<file path="src/rtl/ball_motion.sv">
// Ball position stage: once per frame tick, erase the ball, step it one pixel,
// redraw it, then pulse logic_go and hold x/y while the collision logic runs.
module ball_motion #(
  parameter int         FRAME_TICKS = 833333,
  parameter int         LOGIC_WAIT  = 12,
  parameter logic [9:0] X_START     = 10'd80,
  parameter logic [9:0] Y_START     = 10'd100,
  parameter logic [2:0] BALL_COLOUR = 3'b111,
  parameter logic [2:0] BG_COLOUR   = 3'b000
) (
  input  logic       clk,
  input  logic       resetn,
  input  logic       enable,
  input  logic [9:0] x_max,
  input  logic [9:0] y_max,
  input  logic [9:0] size,
  input  logic       x_du,
  input  logic       y_du,
  output logic [9:0] x,
  output logic [9:0] y,
  output logic       logic_go,
  output logic       plot,
  output logic [9:0] vga_x,
  output logic [9:0] vga_y,
  output logic [2:0] colour,
  output logic       busy
);

  localparam int TW = (FRAME_TICKS > 1) ? $clog2(FRAME_TICKS) : 1;
  localparam int WW = (LOGIC_WAIT > 1) ? $clog2(LOGIC_WAIT) : 1;
  localparam logic [TW-1:0] TICK_LAST = TW'(FRAME_TICKS - 1);
  localparam logic [WW-1:0] WAIT_LAST = WW'((LOGIC_WAIT > 0) ? LOGIC_WAIT - 1 : 0);

  localparam logic [2:0] S_IDLE   = 3'd0;
  localparam logic [2:0] S_ERASE  = 3'd1;
  localparam logic [2:0] S_MOVE   = 3'd2;
  localparam logic [2:0] S_DRAW   = 3'd3;
  localparam logic [2:0] S_LOGIC  = 3'd4;
  localparam logic [2:0] S_SETTLE = 3'd5;

  logic [2:0]    state;
  logic [TW-1:0] tick;
  logic [WW-1:0] wcnt;
  logic [9:0]    px, py;
  logic [9:0]    x_lim, y_lim, x_next, y_next;
  logic          scanning, scan_last;

  // Saturating step; comparing against the limit avoids any x+1 overflow.
  assign x_lim  = x_max - size;
  assign y_lim  = y_max - size;
  assign x_next = x_du ? ((x >= x_lim) ? x_lim : x + 10'd1) : ((x == 10'd0) ? 10'd0 : x - 10'd1);
  assign y_next = y_du ? ((y >= y_lim) ? y_lim : y + 10'd1) : ((y == 10'd0) ? 10'd0 : y - 10'd1);

  assign scanning  = (state == S_ERASE) || (state == S_DRAW);
  assign scan_last = (size == 10'd0) || ((px == size - 10'd1) && (py == size - 10'd1));

  // Outputs decode from state so an async reset clears them immediately.
  assign plot     = scanning && (size != 10'd0);
  assign vga_x    = plot ? x + px : 10'd0;
  assign vga_y    = plot ? y + py : 10'd0;
  assign colour   = (state == S_DRAW) ? BALL_COLOUR : BG_COLOUR;
  assign logic_go = (state == S_LOGIC);
  assign busy     = (state != S_IDLE);

  always_ff @(posedge clk or negedge resetn) begin
    if (!resetn) begin
      state <= S_IDLE;
      tick  <= '0;
      wcnt  <= '0;
      px    <= '0;
      py    <= '0;
      x     <= X_START;
      y     <= Y_START;
    end else begin
      case (state)
        S_IDLE: begin
          if (!enable) begin
            tick <= '0;
          end else if (tick == TICK_LAST) begin
            tick  <= '0;
            state <= S_ERASE;
          end else begin
            tick <= tick + TW'(1);
          end
        end
        S_ERASE, S_DRAW: begin
          if (scan_last) begin
            px    <= '0;
            py    <= '0;
            state <= (state == S_ERASE) ? S_MOVE : S_LOGIC;
          end else if (px == size - 10'd1) begin
            px <= '0;
            py <= py + 10'd1;
          end else begin
            px <= px + 10'd1;
          end
        end
        S_MOVE: begin
          x     <= x_next;
          y     <= y_next;
          state <= S_DRAW;
        end
        S_LOGIC: state <= S_SETTLE;
        S_SETTLE: begin
          if (wcnt == WAIT_LAST) begin
            wcnt  <= '0;
            state <= S_IDLE;
          end else begin
            wcnt <= wcnt + WW'(1);
          end
        end
        default: state <= S_IDLE;
      endcase
    end
  end

endmodule

</file>
<file path="config.mk">
export PLATFORM = ihp-sg13g2
export DESIGN_NAME = ball_motion
export DESIGN_NICKNAME = d
export VERILOG_FILES = /design/src/rtl/ball_motion.sv
export SDC_FILE = /design/constraint.sdc
export NUM_CORES = 1
export LEC_CHECK = 0
export BUFFER_PORTS_ARGS = -buffer_cell sg13g2_buf_2
export CAP_MARGIN = 20
export CORE_MARGIN = 17
export CORE_UTILIZATION = 50
export DETAILED_ROUTE_END_ITERATION = 7
export HOLD_SLACK_MARGIN = 0.05
export PLACE_DENSITY = 0.69
export SLEW_MARGIN = 20
export SYNTH_ARGS = -nofsm -noshare
export SYNTH_HDL_FRONTEND = slang
export SYNTH_SLANG_ARGS = --single-unit
</file>
<file path="constraint.sdc">
create_clock -name clk -period 2.9 [get_ports clk]
set_input_delay 0.29 -clock clk [delete_from_list [all_inputs] [get_ports clk]]
set_output_delay 0.29 -clock clk [all_outputs]
set_load 0.05 [all_outputs]
</file>
Word level (Yosys, flattened, before mapping)
Index checks and enable logic that the tools add are counted.
Cells by class
  add/subtract/negate cells: 13
  magnitude comparators: 2
  equality and inequality tests: 13
  mux-type cells: 22
  reduce and logical (&&, ||, !) cells: 14
Operator list (count)
  10-bit two-way mux: 12
  10-bit by 1-bit adder with 10-bit output (second input constant): 4
  20-bit two-way mux: 2
  10-bit zero test: 3
  10-bit by 1-bit subtractor with 10-bit output (second input constant): 3
  10-bit adder: 2
  20-bit by 1-bit adder with 20-bit output (second input constant): 1
  10-bit equality test: 2
  20-bit equality test (second input constant): 1
  10-bit greater-or-equal comparator: 2
  10-bit subtractor: 2
  3-bit two-way mux: 6
  3-bit case mux with 5 select lines: 1
  10-bit nonzero test: 1
  2-bit != test (second input constant): 4
  3-bit by 2-bit equality test with 1-bit output (second input constant): 2
  3-bit equality test (second input constant): 2
  4-bit by 1-bit adder with 4-bit output (second input constant): 1
  4-bit equality test (second input constant): 1
  4-bit two-way mux: 1
  4-bit AND reduction: 1
  3-bit by 1-bit equality test with 1-bit output (second input constant): 1
  3-bit zero test: 1
  3-bit nonzero test: 1
  5 further kinds: 7
Storage, ports and cells
  register bits after elaboration: 67
  bits of input ports: 35
  output and inout bits: 46
  word-level logic and storage cells: 71

Depth between registers and ports, before layout
Gate-level depths: netlist of the first run.
  depth after elaboration: 6
  mapped depth: 16
  gate-level depth less buffers: 12

Worst setup path before layout of the first run
OpenSTA, ideal clock, no wires.
  kind: register to output
  start: reg x[1]
  end: out vga_x[9]
  arrival: 2169 ps
  data required time: 2610 ps
  setup slack: 441 ps
  stages on the path, launching flop included: 14
  path buffers: 1
  path through: dfrbpq_1 buf_1 nor2_1 or3_1 nand3_1 a21oi_1 o21ai_1 a21oi_1 o21ai_1 a21oi_1 o21ai_1 nand3_1 a21o_1 a21oi_1
On the way
  word-level cells in the longest chain between the ends: 2
RTL lines
  start, declared: RTL line 19  | output logic [9:0] x,
  start signal, assigned: RTL line 99  | x <= x_next;
  10-bit adder: RTL line 59  | assign vga_x = plot ? x + px : 10'd0;
  10-bit two-way mux: RTL line 59
  end, declared: RTL line 23  | output logic [9:0] vga_x,
Every way passes these cells.

Worst setup path in the final report of the first run
  start: reg px[1]
  end: out vga_x[9]
On the way
  word-level cells in the longest chain between the ends: 2
RTL lines
  start, declared: RTL line 44  | logic [9:0] px, py;
  start signal, assigned: RTL line 95  | px <= px + 10'd1;
  10-bit adder: RTL line 59
  10-bit two-way mux: RTL line 59
Every way passes these cells.

==> results of run 1 <==
## synthesized netlist by cell type, types with 10 or more instances
| cell | count |
|---|---|
| mux2_1 | 18 |
| buf_1 | 75 |
| a21oi_1 | 45 |
| nand2_1 | 87 |
| o21ai_1 | 132 |
| a221oi_1 | 20 |
| buf_2 | 12 |
| xor2_1 | 31 |
| inv_1 | 49 |
| or2_1 | 18 |
| dfrbpq_1 | 67 |
| and2_1 | 32 |
| nand4_1 | 16 |
| nor2b_1 | 31 |
| or3_1 | 12 |
| nor2_1 | 98 |
| a22oi_1 | 28 |
| xnor2_1 | 67 |
| nor4_1 | 10 |
| nand3_1 | 48 |
| nor3_1 | 42 |
| nand2b_1 | 28 |
| a21o_1 | 21 |
| and3_1 | 12 |
## final cells by class
cell class,instances,area (um2),area share
multi-input cells,820,8286,0.5968
flip-flops and latches,67,3282,0.2364
repair buffers,149,1230,0.08859
clock buffers,17,749.3,0.05397
inverters,49,266.7,0.01921
clock inverters,13,70.76,0.005096
## critical path, delay by kind of cell (launching register included)
family,cells,cell delay (ns)
simple gates,4,0.43
buf+inv,2,0.33
flops,1,0.24
compound gates,8,1.08
## repair_timing
action,in CTS,in global routing
setup buffers,0,2
resized for setup,0,0
endpoints found under the setup margin,0,1
hold buffers,0,0
## cell usage in the layout (no fill, tap or decap), drive strengths merged
| master | count |
|---|---|
| nor4 | 11 |
| xnor2 | 67 |
| or3 | 12 |
| or4 | 3 |
| or2 | 18 |
| nor3 | 43 |
| buf | 166 |
| nand2 | 87 |
| mux2 | 18 |
| and4 | 4 |
| nor2b | 33 |
| nor2 | 100 |
| a21oi | 47 |
| nand3 | 48 |
| inv | 62 |
| a22oi | 28 |
| a221oi | 20 |
| dfrbpq | 67 |
| and3 | 12 |
| xor2 | 31 |
| a21o | 21 |
| and2 | 32 |
| nand4 | 16 |
| nand2b | 30 |
| o21ai | 132 |
| nand3b | 7 |
## through the flow
step	instance area [um2]	setup slack (ns)
final	13890	0.2421
after global routing	13890	0.02196
after CTS	13870	0.1818
after detailed placement	13050	0.2585
after global placement	13050	0.3084
after floorplan	12650	0.4407
## kinds of logic (layout without fill, tap and decap cells)
family / Yosys count / after routing
xor+xnor: 98 / 98
flops: 67 / 67
mux: 18 / 18
compound gates: 248 / 248
simple gates: 456 / 456
buf+inv: 144 / 228
## power by group through the flow
stage	clock, mW	combinational [mW]	sequential, mW
after floorplan	0	0.315	1.25
after global placement	0	0.386	1.25
after detailed placement	0	0.389	1.25
after CTS	1.19	0.390	1.24
after global routing	1.23	0.435	1.24
final	1.18	0.394	1.24
## state kept, by name (all words and copies together), names as in the netlist
signal	flops
x	10
y	10
state	3
py	10
wcnt	4
px	10
tick	20
## metal layers
layer   vias up  track usage
Metal1     3735            -
Metal2     3169       0.2252
Metal3      170       0.1483
Metal4        0    0.0005946
Metal5        -            0
## final timing paths
check	from	end	slack [ns]	cells past startpoint
worst max-delay path	px[1]	vga_x[9]	0.24	14
worst min-delay path	resetn	px[9]	0.26	1
worst max register to register	y[0]	y[6]	0.49	14
worst min register to register	wcnt[1]	wcnt[1]	0.30	1
max in group asynchronous	resetn	y[9]	1.96	4
min in group clk	y_du	y[9]	0.26	4
==> impl_metrics.yaml, run 1 <==
status:
  status: "complete, but fails checks"
  failed_checks: "max-fanout violations"
routing:
  viasPerCell: 6.344
  antenna_left: 0
  wl_per_cell_um: 22.85
  via_count: 7074
  wl_mm: 25.47
  wl_metal3_mm: 11.26
  drt-pass1-iter-count: 4
  top_layer_used: "Metal4"
  drt_iter0_markers: 476
  wl_metal4_um: 954
  wl_metal2_mm: 13.26
  route.detailed.drc: 0
global_routing:
  grt_overflow: 0
  grt_usage: 0.09152
  grt_pass1_wl_mm: 40.77
  grt_start_max_net_pins: 17
  grt_pass1_vias: 6808
  antenna_found_initial: 0
power:
  p_leak_nw: 725.9
  switching_power_mw: 0.5803
  internal_power_mw: 2.229
  p_clk_frac: 0.419
  ir_drop_uv: 3063
  sequentialPowerShare: 0.441
  switching_share: 0.2065
  combPwrFrac: 0.140
  p_per_area_nw_per_um2: 202.4
  total_power_mw: 2.810
clock_tree:
  clock-sinks: 67
  root_buffer: "buf_8"
  cts_tree: "done"
  numCtsBuffers: 17
  cts.clk_slew.worst_paths_ns: 0.03
  cts-htree-levels: 4
  clk_latency_ns: 0.29
  cts.path.max_buffers: 2
sta:
  setup_violations: 0
  slew-limit-headroom: 0.8461
  fmax_mhz: 376.2
  drv_slew: 0
  post-route-period-util: 0.9165
  tns_ns: 0
  whs_ns: 0.2555
  drv_fanout: 1
  hold_viol: 0
  skew_ns: 0.005259
  layout_min_cycle_time_ns: 2.658
  worst_slew_pin_slew_ns: 0.3859
  rsz0062_at_grt: "false"
synth:
  yosys_warnings: 1
  synth_cell_type_count: 36
  synth_top_area_cell: "dfrbpq_1"
  synth.avg_cell_area_um2: 12.27
  yosys-top-cells-area: "dfrbpq_1, o21ai_1, xnor2_1"
  synth_ff_type: "dfrbpq_1"
  synthMuxAreaShare: 0.02581
  syn_inst: 1031
  yosys.area_share.simple: 0.3194
  synth_seq_cells: 67
  synth_comb_area_leader: "simple AND/OR/NAND/NOR gates"
  ys_seq_area_frac: 0.2594
  synth_compound_area_frac: 0.1972
  synth_xor_area_frac: 0.1124
  netlist.area_leader.share: 0.2594
  syn_area_um2: 12650
  synth_nets: 1066
min_path:
  hp-class: "in -> async"
floorplan:
  num_tap_cells: 0
  die_width_um: 193.1
  rows: 41
  die-area_um2: 37280
  start_util: 0.5154
  pin_count: 81
  die_h_um: 193.1
  coreArea_um2: 24550
critical_path:
  cpMostUsedCell: "a21oi_1"
  cp_slowest_cell: "dfrbpq_1"
  worstPathCellList: "buf_1, nor2_1, or3_1, nand3_1, a21oi_1, o21ai_1, a21oi_1, o21ai_1, a21oi_1, o21ai_1, nand3_1, a21o_1, a21oi_1, buf_2"
  slowest_delay_ns: 0.24
  setup.worst_path.start_class: "flip-flop"
  cp_max_fo: 6
  critPathRequiredTime_ns: 2.61
  crit_type: "reg -> out"
  crit_arrival_ns: 2.37
  cp-end-kind: "output port"
finish:
  stdcell_count: 1115
  finalCoreUtilization: 0.5656
  diodes: 0
  nNetsFinal: 1139
  areaGrowthSynthToFinish_pct: 9.736
  drive_gt1_frac: 0.09776
  n_fill_cell: 1471
place:
  dp.final_hpwl_mm: 20.84
  io_buffer_count: 80
  place_congestion: 0.5310
  dp.cells: 1083
flow_run:
  cap_violations: 0
Power figures use the tool's default switching activity.
==> inputs of run 2 (changes only) <==
--- a/config.mk
+++ b/config.mk
@@ -7,7 +7,6 @@
 export LEC_CHECK = 0
 export BUFFER_PORTS_ARGS = -buffer_cell sg13g2_buf_2
 export CAP_MARGIN = 20
-export CORE_MARGIN = 17
 export CORE_UTILIZATION = 50
 export DETAILED_ROUTE_END_ITERATION = 7
 export HOLD_SLACK_MARGIN = 0.05
==> run 2 against run 1 <==
Against the previous run:
- the run still ends with max-fanout violations unresolved
- die area is 1.0% higher
- global-route usage is 0.14 points higher
- total power is 0.29% lower
- hold slack worse by 0.018 ns
- sequential cell count stayed put
- cell area hardly changed
- critical path depth stayed put
- worst setup slack worse by 0.023 ns
- register-to-register slack better by 0.03 ns
- largest cell class unchanged
- clock power hardly changed
- sequential share of layout area hardly changed
- count of clock-buffer cells in the layout stayed put
==> impl_metrics.yaml, run 2 (same netlist as run 1, synthesis figures left out) <==
sta:
  whs_ns: 0.2371
  post-route-period-util: 0.9245
  slew-limit-headroom: 0.8453
  setup_violations: 0
  tns_ns: 0
  hold_viol: 0
  fmax_mhz: 373.0
  drv_slew: 0
  rsz0062_at_grt: "false"
  drv_fanout: 1
  layout_min_cycle_time_ns: 2.681
  skew_ns: 0.003357
  worst_slew_pin_slew_ns: 0.3879
place:
  place_congestion: 0.5399
  io_buffer_count: 80
  dp.cells: 1085
  dp.final_hpwl_mm: 21.08
finish:
  stdcell_count: 1116
  n_fill_cell: 1455
  multi_input_area_um2: 8286
  top_register: "tick"
  finalCoreUtilization: 0.5658
  areaGrowthSynthToFinish_pct: 9.765
  drive_gt1_frac: 0.09588
  final_common_cell: "o21ai_1"
  final_cell_mix: "o21ai_1, nor2_1, nand2_1, buf_2, buf_1"
  diodes: 0
  largest_reg_flops: 20
  nNetsFinal: 1140
  seq_area_um2: 3282
clock_tree:
  cts_tree: "done"
  clk_latency_ns: 0.29
  root_buffer: "buf_8"
  cts.path.max_buffers: 2
  cts.clk_slew.worst_paths_ns: 0.03
  clock-sinks: 67
  cts-htree-levels: 4
  numCtsBuffers: 17
  ctsResizeCount: 0
global_routing:
  grt_pass1_wl_mm: 41.59
  antenna_found_initial: 0
  grt_overflow: 0
  grt_usage: 0.09295
  grt_pass1_vias: 6946
  grt_start_max_net_pins: 17
power:
  switching_power_mw: 0.5729
  switching_share: 0.2044
  p_per_area_nw_per_um2: 201.7
  internal_power_mw: 2.228
  combPwrFrac: 0.140
  p_leak_nw: 729.5
  ir_drop_uv: 9652
  p_clk_frac: 0.418
  sequentialPowerShare: 0.442
critical_path:
  r2r_end: "y[6]"
  crit_type: "reg -> out"
  setup.worst_path.start_class: "flip-flop"
  cp-end-kind: "output port"
  r2r_setup_slack_ns: 0.52
  reg2reg_depth: 14
  critPathRequiredTime_ns: 2.61
  crit_end: "vga_y[9]"
  cp_max_fo: 7
  crit_arrival_ns: 2.39
  r2r-start: "y[0]"
  crit_start: "y[1]"
status:
  failed_checks: "max-fanout violations"
  status: "complete, but fails checks"
routing:
  drt-pass1-iter-count: 4
  antenna_left: 0
  via_count: 7084
  route.detailed.drc: 0
  wl_per_cell_um: 23.07
  drt_iter0_markers: 419
  wl_mm: 25.75
  viasPerCell: 6.348
floorplan:
  die-area_um2: 37670
  die_width_um: 194.1
  coreArea_um2: 24550
  start_util: 0.5154
  pin_count: 81
  num_tap_cells: 0
  rows: 41
  die_h_um: 194.1
flow_run:
  cap_violations: 0
min_path:
  hp-class: "in -> async"
-- run 2: cell types whose count changed in the layout (fill, tap and decap cells not counted) --
cell,change
buf_2,-2
buf_1,+3
-- run 2: worst max-delay path, cell delays in order, from the launching register on --
cell      delay [ns]
dfrbpq_1        0.24
buf_1           0.14
a22oi_1         0.13
o21ai_1         0.12
a21oi_1         0.10
o21ai_1         0.12
o21ai_1         0.17
a21oi_1         0.10
o21ai_1         0.17
a21oi_1         0.14
nor3_1          0.11
o21ai_1         0.11
o21ai_1         0.12
mux2_1          0.18
buf_2           0.14
-- run 2: area by class of cell --
| class | instances | share of cell area |
|---|---|---|
| Clock buffer | 17 | 0.05395 |
| Clock inverter | 13 | 0.005095 |
| Inverter | 49 | 0.01920 |
| Multi-Input combinational cell | 820 | 0.5966 |
| Sequential cell | 67 | 0.2363 |
| Timing Repair Buffer | 150 | 0.08883 |
-- run 2: worst min-delay path by stage --
stage | cells past startpoint | from | slack [ns] | endpoint
5_1_grt | 1 | resetn | 0.22 | y[2]
3_3_place_gp | 1 | wcnt[1] | 0.29 | wcnt[1]
3_5_place_dp | 1 | wcnt[1] | 0.29 | wcnt[1]
6_report | 1 | resetn | 0.24 | y[2]
4_1_cts | 1 | resetn | 0.23 | y[2]
2_1_floorplan | 1 | wcnt[1] | 0.27 | wcnt[1]
-- run 2: through the flow --
stage               setup WS [ns]  cell area, um2  total power, mW
floorplan                  0.4407           12650            1.561
global placement           0.3732           13060            1.636
detailed placement         0.3071           13060            1.638
CTS                        0.2035           13880            2.814
global route             0.003503           13890            2.897
finish                     0.2190           13890            2.802
-- run 2: layer usage --
| metal | wire [um] | vias up | global-route usage |
|---|---|---|---|
| Metal5 | 0 | - | 0 |
| Metal4 | 877 | 0 | 0.001064 |
| Metal3 | 11300 | 147 | 0.1477 |
| Metal2 | 13570 | 3211 | 0.2314 |
| Metal1 | - | 3726 | - |
-- run 2: power groups by stage --
stage	Clock [mW]	Combinational (mW)	Sequential (mW)
after floorplan	0	0.315	1.25
after global placement	0	0.387	1.25
after detailed placement	0	0.389	1.25
after CTS	1.19	0.390	1.24
after global routing	1.22	0.434	1.24
final	1.17	0.392	1.24
-- run 2: repair_timing --
action	4_1_cts	5_1_grt
hold buffers	0	0
setup endpoints to repair	0	1
setup buffers	0	1
==> inputs of run 3 (changes only) <==
--- a/config.mk
+++ b/config.mk
@@ -7,10 +7,10 @@
 export LEC_CHECK = 0
 export BUFFER_PORTS_ARGS = -buffer_cell sg13g2_buf_2
 export CAP_MARGIN = 20
-export CORE_UTILIZATION = 50
+export CORE_UTILIZATION = 57
 export DETAILED_ROUTE_END_ITERATION = 7
 export HOLD_SLACK_MARGIN = 0.05
-export PLACE_DENSITY = 0.69
+export PLACE_DENSITY = 0.78
 export SLEW_MARGIN = 20
 export SYNTH_ARGS = -nofsm -noshare
 export SYNTH_HDL_FRONTEND = slang
==> run 3 against run 2 <==
Against the previous run:
- the flow still finishes with violations (max-fanout violations)
- core utilization up 6.9 points
- sequential share of layout area about the same
- register-to-register slack better by 0.03 ns
==> impl_metrics.yaml, run 3 (same netlist as run 1, synthesis figures left out) <==
floorplan:
  rows: 39
  start_util: 0.5787
  die-area_um2: 33850
  die_h_um: 184.0
  die_width_um: 184.0
  num_tap_cells: 0
  coreArea_um2: 21870
  pin_count: 81
power:
  internal_power_mw: 2.233
  switching_power_mw: 0.5785
  p_per_area_nw_per_um2: 202.5
  ir_drop_uv: 5278
  combPwrFrac: 0.142
  p_clk_frac: 0.417
  sequentialPowerShare: 0.441
  p_leak_nw: 559.9
  switching_share: 0.2057
global_routing:
  grt_util_metal4: 0.003453
  grt_overflow: 0
  antenna_found_initial: 0
  grtUsagemetal3: 0.1572
  grt_pass1_wl_mm: 41.82
  grt_pass1_vias: 6892
  busiest_layer: "Metal2"
  grt_start_max_net_pins: 17
  grt_usage: 0.1034
  use_metal2: 0.2651
finish:
  nNetsFinal: 1139
  diodes: 0
  top_register: "tick"
  final_cell_mix: "o21ai_1, nor2_1, nand2_1, buf_2"
  areaGrowthSynthToFinish_pct: 9.750
  final_common_cell: "o21ai_1"
  drive_gt1_frac: 0.09865
  largest_reg_flops: 20
clock_tree:
  cts.path.max_buffers: 2
  numCtsBuffers: 17
  clk_latency_ns: 0.30
  clock-sinks: 67
  root_buffer: "buf_8"
  ctsResizeCount: 0
  cts.clk_slew.worst_paths_ns: 0.03
  cts-htree-levels: 4
  hold_buffers: 0
  cts_tree: "done"
routing:
  drt_iter0_markers: 536
  route.detailed.drc: 0
  wl_metal4_mm: 1.452
  drt-pass1-iter-count: 5
  wl_mm: 25.88
  wl_per_cell_um: 23.21
  via_count: 7150
  wl_metal2_mm: 13.48
  wl_metal3_mm: 10.95
  viasPerCell: 6.413
  antenna_left: 0
sta:
  rsz0062_at_grt: "false"
  hold_viol: 0
  slew-limit-headroom: 0.8351
  drv_slew: 0
  drv_fanout: 1
  layout_min_cycle_time_ns: 2.697
  fmax_mhz: 370.8
  tns_ns: 0
  whs_ns: 0.2120
  setup_violations: 0
  worst_slew_pin_slew_ns: 0.4136
  skew_ns: 0.007603
  post-route-period-util: 0.9300
status:
  status: "complete, but fails checks"
  failed_checks: "max-fanout violations"
critical_path:
  cp_slowest_cell: "dfrbpq_1"
  reg2reg_depth: 15
  critPathRequiredTime_ns: 2.61
  crit_buf_inv: 1
  path_delay_family: "compound AO/OA/AOI/OAI gates"
  r2r_end: "y[4]"
  worstPathCellList: "a22oi_1, o21ai_1, a21oi_1, o21ai_1, o21ai_1, a21oi_1, o21ai_1, a21oi_1, nor3_1, o21ai_1, o21ai_1, mux2_1, buf_2"
  cpMostUsedCell: "o21ai_1"
  r2r_setup_slack_ns: 0.55
  cp_max_fo: 8
  slowest_delay_ns: 0.28
  r2r-start: "y[0]"
  setup.worst_path.start_class: "flip-flop"
  cp-end-kind: "output port"
  crit_type: "reg -> out"
  crit_arrival_ns: 2.41
place:
  place_congestion: 0.5200
  dp.final_hpwl_mm: 20.81
  io_buffer_count: 80
min_path:
  min_delay_path_depth: 3
  min_to: "tick[6]"
  min_from: "enable"
  hp-class: "in -> reg"
flow_run:
  cap_violations: 0
-- run 3: repair_timing --
item,in CTS,in global routing
hold endpoints to repair,0,0
setup buffers,0,5
endpoints found under the setup margin,0,2
-- run 3: through the flow --
step	area, um2	power [mW]	util	worst slack (ns)	cells
floorplan	12650	1.561	-	0.4407	1031
global placement	13030	1.631	0.5958	0.2315	1080
detailed placement	13030	1.638	0.5958	0.1469	1080
CTS	13850	2.817	0.6333	0.2368	1110
global route	13890	2.916	0.6351	0.006063	1115
finish	13890	2.812	0.6351	0.2029	1115
-- run 3: cell type report --
| type | instances | area, um2 |
|---|---|---|
| fillers | 1254 | 7978 |
| clock inverters | 13 | 70.76 |
| inverters | 49 | 266.7 |
| multi-input cells | 820 | 8286 |
| clock buffers | 17 | 749.3 |
| flip-flops and latches | 67 | 3282 |
| repair buffers | 149 | 1232 |
-- run 3: routing by layer --
layer   vias to the layer above  share of wire
Metal1                     3718              -
Metal2                     3184           0.52
Metal3                      248           0.42
Metal4                        0          0.056
Metal5                        -              0
-- run 3: worst max-delay path by stage --
stage | from | endpoint | slack [ns] | cells past startpoint
2_1_floorplan | x[1] | vga_x[9] | 0.44 | 13
3_3_place_gp | size[2] | y[6] | 0.23 | 14
3_5_place_dp | size[2] | y[2] | 0.15 | 14
4_1_cts | y[0] | vga_y[9] | 0.24 | 13
5_1_grt | y[0] | vga_y[9] | 0.006 | 13
6_report | y[0] | vga_y[9] | 0.20 | 13
-- run 3: power groups by stage --
stage               combinational [mW]  sequential, mW  clock [mW]
floorplan                        0.315            1.25           0
global placement                 0.383            1.25           0
detailed placement               0.389            1.25           0
CTS                              0.390            1.24        1.19
global route                     0.442            1.24        1.23
finish                           0.400            1.24        1.17
-- run 3: worst reg2reg max path, stage delays in order (launching register included) --
cell and delay [ns]:
dfrbpq_1 0.31, buf_2 0.17, nor2b_1 0.11, a22oi_1 0.07, a221oi_1 0.25, a21oi_1 0.12
or3_1 0.16, nand3_1 0.06, nand4_1 0.16, nand4_1 0.12, a221oi_1 0.10, o21ai_1 0.10
buf_2 0.14, buf_2 0.11, mux2_1 0.15, o21ai_1 0.08
